File: src/rtl/display_message_ctrl_pkg.sv
// Shared types and default contents for the status message display controller.
package display_message_ctrl_pkg;

   // Controller states
   typedef enum logic [1:0] {
      ST_IDLE = 2'd0,
      ST_SHOW = 2'd1,
      ST_HOLD = 2'd2
   } state_e;

   // Default geometry that the default table is laid out for
   localparam int DEF_DIGITS = 4;
   localparam int DEF_CODE_W = 4;

   // Blank digit: all ones at any code width
   localparam logic                  DEF_BLANK_BIT  = 1'b1;
   localparam logic [DEF_CODE_W-1:0] DEF_CODE_BLANK = {DEF_CODE_W{DEF_BLANK_BIT}};

   // Glyph codes understood by the display driver (code F is reserved for blank)
   localparam logic [3:0] G_F = 4'h0;
   localparam logic [3:0] G_U = 4'h1;
   localparam logic [3:0] G_L = 4'h2;
   localparam logic [3:0] G_I = 4'h3;
   localparam logic [3:0] G_B = 4'h4;
   localparam logic [3:0] G_E = 4'h5;
   localparam logic [3:0] G_R = 4'h6;
   localparam logic [3:0] G_A = 4'h7;
   localparam logic [3:0] G_O = 4'h9;
   localparam logic [3:0] G_P = 4'hA;

   // Leftmost digit in the most significant nibble; LIBERADO truncated to 4 digits
   localparam logic [15:0] MSG_FULL     = {G_F, G_U, G_L, G_L};   // 16'h0122
   localparam logic [15:0] MSG_LIBERADO = {G_L, G_I, G_B, G_E};   // 16'h2345
   localparam logic [15:0] MSG_PARE     = {G_P, G_A, G_R, G_E};   // 16'hA765
   localparam logic [15:0] MSG_ERRO     = {G_E, G_R, G_R, G_O};   // 16'h5669

   // Message i sits at slice [i*16 +: 16]
   localparam logic [4*16-1:0] DEFAULT_MSG_TABLE = {MSG_ERRO, MSG_PARE, MSG_LIBERADO, MSG_FULL};

endpackage

File: src/rtl/display_message_ctrl_prio.sv
// Generic priority encoder: reports the highest set request index.
module prio_encoder_n #(
   parameter int N     = 4,
   parameter int IDX_W = (N > 1) ? $clog2(N) : 1
) (
   input  logic [N-1:0]     i_req,
   output logic [IDX_W-1:0] o_idx,
   output logic             o_any
);

   // Scan upward so the highest set bit wins
   always_comb begin
      o_idx = '0;
      o_any = 1'b0;
      for (int i = 0; i < N; i++) begin
         if (i_req[i]) begin
            o_idx = IDX_W'(i);
            o_any = 1'b1;
         end
      end
   end

endmodule

File: src/rtl/display_message_ctrl.sv
// Status message display controller: picks the highest-priority request,
// shows its table entry, holds it after the request drops, optional blink.
module display_message_ctrl
   import display_message_ctrl_pkg::*;
#(
   parameter int                                N_MSG      = 4,
   parameter int                                DIGITS     = DEF_DIGITS,
   parameter int                                CODE_W     = DEF_CODE_W,
   parameter int                                HOLD_CYC   = 50_000_000,
   parameter int                                BLINK_CYC  = 25_000_000,
   parameter logic [N_MSG-1:0]                  BLINK_MASK = {N_MSG{1'b0}},
   parameter logic [N_MSG*DIGITS*CODE_W-1:0]    MSG_TABLE  = (N_MSG*DIGITS*CODE_W)'(DEFAULT_MSG_TABLE),
   parameter logic [CODE_W-1:0]                 CODE_BLANK = {CODE_W{DEF_BLANK_BIT}}
) (
   input  logic                       clk,
   input  logic                       rst_n,
   input  logic [N_MSG-1:0]           msg_req,
   output logic [DIGITS*CODE_W-1:0]   disp_word,
   output logic [$clog2(N_MSG)-1:0]   msg_id,
   output logic                       msg_valid
);

   localparam int ID_W    = $clog2(N_MSG);
   localparam int MSG_W   = DIGITS * CODE_W;
   localparam int CNT_MAX = (HOLD_CYC > BLINK_CYC) ? HOLD_CYC : BLINK_CYC;
   localparam int CNT_W   = $clog2(CNT_MAX + 1);

   localparam logic [CNT_W-1:0] HOLD_LAST  = CNT_W'(HOLD_CYC - 1);
   localparam logic [CNT_W-1:0] BLINK_LAST = CNT_W'(BLINK_CYC - 1);
   localparam logic [MSG_W-1:0] BLANK_WORD = {DIGITS{CODE_BLANK}};

   state_e            r_state;
   logic [ID_W-1:0]   r_id;
   logic [CNT_W-1:0]  r_hold_cnt;
   logic [CNT_W-1:0]  r_blink_cnt;
   logic              r_phase;
   logic [MSG_W-1:0]  r_disp;
   logic              r_valid;

   logic [ID_W-1:0]   w_win;
   logic              w_any;
   logic              w_preempt;
   logic [31:0]       w_base;
   logic [MSG_W-1:0]  w_msg_word;
   logic              w_blanked;

   prio_encoder_n #(
      .N     (N_MSG),
      .IDX_W (ID_W)
   ) u_prio (
      .i_req (msg_req),
      .o_idx (w_win),
      .o_any (w_any)
   );

   // Only a strictly higher index may take over the display
   assign w_preempt  = w_any && (w_win > r_id);

   // Table lookup is a plain indexed part-select on the current id
   assign w_base     = 32'(r_id) * 32'(MSG_W);
   assign w_msg_word = MSG_TABLE[w_base +: MSG_W];
   assign w_blanked  = BLINK_MASK[r_id] && r_phase;

   // Controller FSM; outputs are registered from the current state so they
   // trail any state/id change by exactly one cycle
   always_ff @(posedge clk or negedge rst_n) begin
      if (!rst_n) begin
         r_state     <= ST_IDLE;
         r_id        <= '0;
         r_hold_cnt  <= '0;
         r_blink_cnt <= '0;
         r_phase     <= 1'b0;
         r_disp      <= BLANK_WORD;
         r_valid     <= 1'b0;
      end else begin
         r_valid <= (r_state != ST_IDLE);
         r_disp  <= ((r_state == ST_IDLE) || w_blanked) ? BLANK_WORD : w_msg_word;

         // Blink timer runs whenever a message is up; entries below restart it
         if (r_state != ST_IDLE) begin
            if (r_blink_cnt >= BLINK_LAST) begin
               r_blink_cnt <= '0;
               r_phase     <= ~r_phase;
            end else begin
               r_blink_cnt <= r_blink_cnt + 1'b1;
            end
         end

         case (r_state)
            ST_IDLE: begin
               if (w_any) begin
                  r_state     <= ST_SHOW;
                  r_id        <= w_win;
                  r_blink_cnt <= '0;
                  r_phase     <= 1'b0;
               end
            end
            ST_SHOW: begin
               if (w_preempt) begin
                  r_id        <= w_win;
                  r_blink_cnt <= '0;
                  r_phase     <= 1'b0;
               end else if (!msg_req[r_id]) begin
                  r_state    <= ST_HOLD;
                  r_hold_cnt <= HOLD_LAST;
               end
            end
            ST_HOLD: begin
               if (w_preempt) begin
                  r_state     <= ST_SHOW;
                  r_id        <= w_win;
                  r_hold_cnt  <= '0;
                  r_blink_cnt <= '0;
                  r_phase     <= 1'b0;
               end else if (msg_req[r_id]) begin
                  // Same message comes back: keep blink cadence running
                  r_state    <= ST_SHOW;
                  r_hold_cnt <= '0;
               end else if (r_hold_cnt == '0) begin
                  if (w_any) begin
                     r_state     <= ST_SHOW;
                     r_id        <= w_win;
                     r_blink_cnt <= '0;
                     r_phase     <= 1'b0;
                  end else begin
                     r_state <= ST_IDLE;
                  end
               end else begin
                  r_hold_cnt <= r_hold_cnt - 1'b1;
               end
            end
            default: r_state <= ST_IDLE;
         endcase
      end
   end

   assign disp_word = r_disp;
   assign msg_id    = r_id;
   assign msg_valid = r_valid;

endmodule

File: config.mk
export PLATFORM = ihp-sg13g2
export DESIGN_NAME = display_message_ctrl
export DESIGN_NICKNAME = d
export VERILOG_FILES = /design/src/rtl/display_message_ctrl_pkg.sv /design/src/rtl/display_message_ctrl_prio.sv /design/src/rtl/display_message_ctrl.sv
export SDC_FILE = /design/constraint.sdc
export NUM_CORES = 1
export LEC_CHECK = 0
export BUFFER_PORTS_ARGS = -buffer_cell sg13g2_buf_4
export CAP_MARGIN = 10
export CORE_MARGIN = 25
export CORE_UTILIZATION = 40
export DETAILED_ROUTE_END_ITERATION = 10
export GPL_TIMING_DRIVEN = 0
export PLACE_DENSITY = 0.62
export SETUP_SLACK_MARGIN = 0.02
export SLEW_MARGIN = 5
export SYNTH_ARGS = -nofsm -noshare
export SYNTH_HDL_FRONTEND = slang
export SYNTH_HIERARCHICAL = 1
export SYNTH_SLANG_ARGS = --single-unit
export TNS_END_PERCENT = 50
File: constraint.sdc
create_clock -name clk -period 1.64 [get_ports clk]
set_input_delay 0.082 -clock clk [delete_from_list [all_inputs] [get_ports clk]]
set_output_delay 0.082 -clock clk [all_outputs]
set_load 0.03 [all_outputs]
Word-level counts from Yosys, hierarchy flattened
Cells that the tools add are included.

Output and inout bits: 19. ROM bits: 0. RAM bits: 0. Input bits: 6. Register bits after elaboration: 74. Latch bits: 0. Word-level logic and storage cells: 83. Memories: 0.

Bitwise logic cells: 1. Shift-type cells: 1. Multiplexer cells: 48. Multipliers: 0. Order comparisons: 3. Div/mod/pow operators: 0. Add/subtract/negate cells: 2. Eq/ne operators: 10. Reductions and logical operators: 11.

Operator list (count): two-way mux 26 bit (12); case mux 26 bit (3 select lines) (1); variable part select 64 x 7 -> 16 bit, first input constant (1); case mux 26 bit (2 select lines) (1); adder 26 x 1 -> 26 bit, second input constant (1); greater-or-equal comparator 26 x 25 -> 1 bit, second input constant (1); zero test 26 bit (1); two-way mux 2 bit (13); subtractor 26 x 1 -> 26 bit, second input constant (1); two-way mux 16 bit (1); two-way mux 1 bit (15); case mux 2 bit (3 select lines) (2); AND reduction 4 bit (3); != test 2 bit, second input constant (4); != test 4 bit, second input constant (2); != test 3 bit, second input constant (2); binary-select mux 1 bit (select 2 bit) (2); nonzero test 2 bit (2); < comparator 2 x 3 -> 1 bit, second input constant (1); case mux 1 bit (3 select lines) (1); nonzero test 3 bit (1); equality test 2 x 1 -> 1 bit, second input constant (1); equality test 2 bit, second input constant (1); > comparator 2 bit (1); other kinds (4) (5).

Longest topological paths before layout
Depth after elaboration: 9. Mapped depth: 10. Depth with buffers taken out: 8.

Modules after synthesis
Netlist, hierarchy kept.

Modules (own cells, without submodules): display_message_ctrl (area each 4120.2 um2, cells an instance 276, times used 1); prio_encoder_n (area each 39.9 um2, cells an instance 4, times used 1).

Least setup slack after synthesis
OpenSTA, ideal clock, no wires.

Path type: register to register. Start: register r_id[1], in the netlist msg_id[1]. End: register r_hold_cnt[8]. Buffers on the path: 1. Arrival: 1340 ps. Slack: 183 ps. Cell stages (with the launch flop): 8. Library setup time: 117 ps. Cell sequence: dfrbpq_1 buf_4 mux2_1 mux2_2 a21o_1 o21ai_1 and2_2 a21o_1.

Word-level cells in the longest chain between the ends: 5. Elaborated cells on any way between the ends: 11.

RTL lines: start, declared (RTL line display_message_ctrl.sv:33) `logic [ID_W-1:0] r_id;`; start signal, assigned (RTL line display_message_ctrl.sv:93) `r_id <= w_win;`; start signal, assigned (RTL line display_message_ctrl.sv:100) `r_id <= w_win;`; start signal, assigned (RTL line display_message_ctrl.sv:111) `r_id <= w_win;`; binary-select mux 1 bit (select 2 bit) (RTL line display_message_ctrl.sv:103, display_message_ctrl.sv:115); two-way mux 1 bit (implied by the code) (RTL line display_message_ctrl.sv:103, display_message_ctrl.sv:115); two-way mux 26 bit (RTL line display_message_ctrl.sv:115) `end else if (msg_req[r_id]) begin`; two-way mux 26 bit (RTL line display_message_ctrl.sv:109) `if (w_preempt) begin`; case mux 26 bit (2 select lines) (RTL line display_message_ctrl.sv:89) `case (r_state)`; end signal, assigned (RTL line display_message_ctrl.sv:129) `r_hold_cnt <= r_hold_cnt - 1'b1;`; end, declared (RTL line display_message_ctrl.sv:34) `logic [CNT_W-1:0] r_hold_cnt;`.

Parallel ways exist; a longest one is shown, timed or not. The select of a mux whose other input is x is not followed. A chain may end at the register's enable or synchronous reset.

Final worst setup path
Start: register r_id[1], in the netlist msg_id[1]. End: register r_id[1], in the netlist msg_id[1].

Word-level cells in the longest chain between the ends: 5. Elaborated cells on any way between the ends: 13.

RTL lines (RTL line): two-way mux 2 bit (3 in a row); two-way mux 2 bit (display_message_ctrl.sv:109); case mux 2 bit (3 select lines) (display_message_ctrl.sv:89).

Parallel ways exist; a longest one is shown, timed or not. The select of a mux whose other input is x is not followed.

==> results.md <==
* Nets at between 300 and 400
* IO Count at 25
* Gr ovfl total at 0
* Syn_area_per_cell at approximately 15 µm²
* Layout cell share with drive strength beyond 1 at 0.1794
* Port bufs at 24
* WL Metal2 at roughly 4700 µm
* WL final at around 8600 µm
* Largest net degree at the start of global routing at 9
* Post-route clock period utilization at 0.9278
* Setup crit end kind: register
* Initial antenna violation count at 0
* CTS tree: built
* Die height at roughly 150 µm
* WP data required at ~1.8 ns
* Hold_ws at about 0.14 ns
* Metal3 Use GR at 0.08009
* Inst Count DP at ~320
* Die Wd at between 150 and 200 µm
* Reg2reg setup slack at 0.12 ns
* N_diodes at 0
* Crit Path Class: reg -> reg
* Worst-Skew Late Latency at around 0.23 ns
* Netlist cell types at 31
* Post-DP HPWL at about 6500 µm
* Max Fclk at around 660 MHz
* Die ar. at approximately 0.023 mm²
* Tmin final at around 1.5 ns
* Yosys reg bits at 40
* Grt peak-use layer: Metal2
* Clock Skews at ~0.0055 ns
* CP Max Fanout at 8
* Post-route ant nets at 0
* Layout Cells excl Fill at 340
* WP data arrival at approximately 1.6 ns
* Metal4 WL at 225 µm
* DRC violations left at 0
* Pre-CTS setup slack at -0.3351 ns
* Vias at between 2000 and 2500
* DR iter-0 viols at ~140
* Syn nets at roughly 290
* Gp weighted congestion at 0.4598
* Startpoint types: register
* P_leak at ~340 nW
* Final worst slack at approximately 0.12 ns
* Worst-case clock buffer depth at 2
* Post-synthesis sequential area ratio at 0.4710
* Post-route setup TNS at 0 ns
* Cell area after synthesis at between 0.004 and 0.005 mm²
* Clock Sinks at 40
* Core area at 0.009954 mm²
* Worst Max-Slew Pin Slew at 0.3010 ns
* Gate Count Post-Synth at 280
* WL/cell at between 20 and 30 µm
* Max-fanout violation count at 0
* H-tree depth at 3
* Final Total Pwr at 0.003809 W
* Hold buffer count at cts at 0
* Vias in the first global route at 2175
* YS warnings at 4
* Via-to-Cell Ratio at ~6.3
* Metal4 usage at 0
* Area growth, synth to finish at 19.28%
* Max Cap Viol at 0
* Clock root cell: buf_4
* Worst vdd ir at about 5.8 mV
* Total GRT Usage at 0.05280
* Hold Crit Class: in -> reg
* Cts bufs inserted at 9
* Clock Pin Slew Worst Setup and Hold Paths at approximately 0.04 ns
* Starting Density at 0.4180
* Max Slew Vio Count at 0
* Status: completed
* # setup viols final at 0
* Final Hold Viols at 0
* Drt pass-1 iters at 4
* Pwr Density at roughly 770 mW/mm²
* Global-route wire length before repair at about 14000 µm
* Routed wl Metal3 at about 3600 µm
* Rows at 26
* Tapcell Cnt at 0
* Routing usage on Metal2 at 0.1376
* Unrepaired setup endpoints after global routing: false
* Rel. slew slack at 0.8800
## layer usage
layer,up-vias,part of all wire
Metal3,49,0.42
Metal2,968,0.55
Metal5,-,0
Metal1,1119,-
Metal4,0,0.026
## worst paths after layout
path,end,cells after the start,from
min,msg_id[0]$_DFFE_PN0P_,3,msg_req[3]
min in group asynchronous,r_hold_cnt[16]$_DFFE_PN0P_,2,rst_n
max,msg_id[1]$_DFFE_PN0P_,10,msg_id[1]$_DFFE_PN0P_
max in group asynchronous,disp_word[15]$_DFF_PN1_,3,rst_n
max reg2reg,msg_id[1]$_DFFE_PN0P_,10,msg_id[1]$_DFFE_PN0P_
min reg2reg,r_hold_cnt[10]$_DFFE_PN0P_,2,r_hold_cnt[10]$_DFFE_PN0P_
## through the flow
stage | cell area (µm²) | util
floorplan | 4160 | -
global placement | 4509 | 0.4530
detailed placement | 4632 | 0.4654
CTS | 4852 | 0.4874
global route | 4962 | 0.4985
finish | 4962 | 0.4985
## repair_timing
action	in CTS	in global routing
gates resized for setup	13	11
setup endpoints to repair	29	26
setup buffers	5	6
pin swaps	2	4
## worst max-delay path: stages, from the launching register on
cell      delay [ns]
dfrbpq_2        0.20
buf_8           0.07
buf_8           0.07
mux2_1          0.16
mux2_2          0.14
buf_1           0.07
buf_2           0.09
nor4_2          0.20
o21ai_1         0.09
a21oi_1         0.13
mux2_1          0.18
## registers in the layout (all words and copies together), names as in the netlist
name / flops
msg_valid: 1
disp_word: 9
r_hold_cnt: 26
r_state: 2
msg_id: 2
## cells in the final DEF, fill, tap and decap left out, types with 9 or more instances in the layout
master    instances
nand3_1          25
buf_1            32
a22oi_1           9
buf_4            37
inv_1            29
nor3_1           10
nand2_1          23
o21ai_1          23
a21o_1           11
dfrbpq_1         39
a21oi_1          15
nor2_1           17
## kinds of logic (layout without fill, tap and decap cells)
group,Yosys count,in the layout,share of synthesized area
multiplexers,6,6,0.02660
AND/OR/NAND/NOR,121,121,0.2621
AO/OA/AOI/OAI,65,65,0.1643
buffers and inverters,48,108,0.07589
flip-flops,40,40,0.4710
## synth_stat cells
cell type / n / area share
nor3_1: 10 / 0.022
nor2_1: 19 / 0.033
nand2_1: 24 / 0.042
mux2_2: 1 / 0.0048
buf_2: 3 / 0.0065
and3_1: 1 / 0.0031
nand2b_1: 7 / 0.015
and4_1: 1 / 0.0035
or3_1: 1 / 0.0031
buf_4: 2 / 0.0070
or2_1: 6 / 0.013
dfrbpq_1: 40 / 0.47
a21o_1: 11 / 0.034
nor2b_1: 6 / 0.013
a21oi_2: 1 / 0.0035
o21ai_1: 23 / 0.050
and2_1: 4 / 0.0087
or4_1: 1 / 0.0035
nand2_2: 1 / 0.0026
nand4_1: 6 / 0.016
a21oi_1: 15 / 0.033
and2_2: 1 / 0.0026
nor4_1: 5 / 0.013
a221oi_1: 6 / 0.021
and3_2: 1 / 0.0031
nor4_2: 2 / 0.010
a22oi_1: 9 / 0.023
mux2_1: 5 / 0.022
buf_1: 14 / 0.024
inv_1: 29 / 0.038
nand3_1: 25 / 0.055
## layout make-up
class	instances	area (µm²)
clock buffers	9	130.6
repair buffers	52	620.5
multi-input cells	192	1911
flip-flops and latches	40	1961
inverters	29	157.9
plain buffers	18	181.4
fillers	590	4991
## report_power, final
part / switching (W) / internal, W / total, W
Clock: 0.000219 / 0.000201 / 0.000420
Sequential: 0.000139 / 0.00169 / 0.00183
Combinational: 0.000840 / 0.000715 / 0.00156
Note: power is estimated with default switching activity, not from simulation.
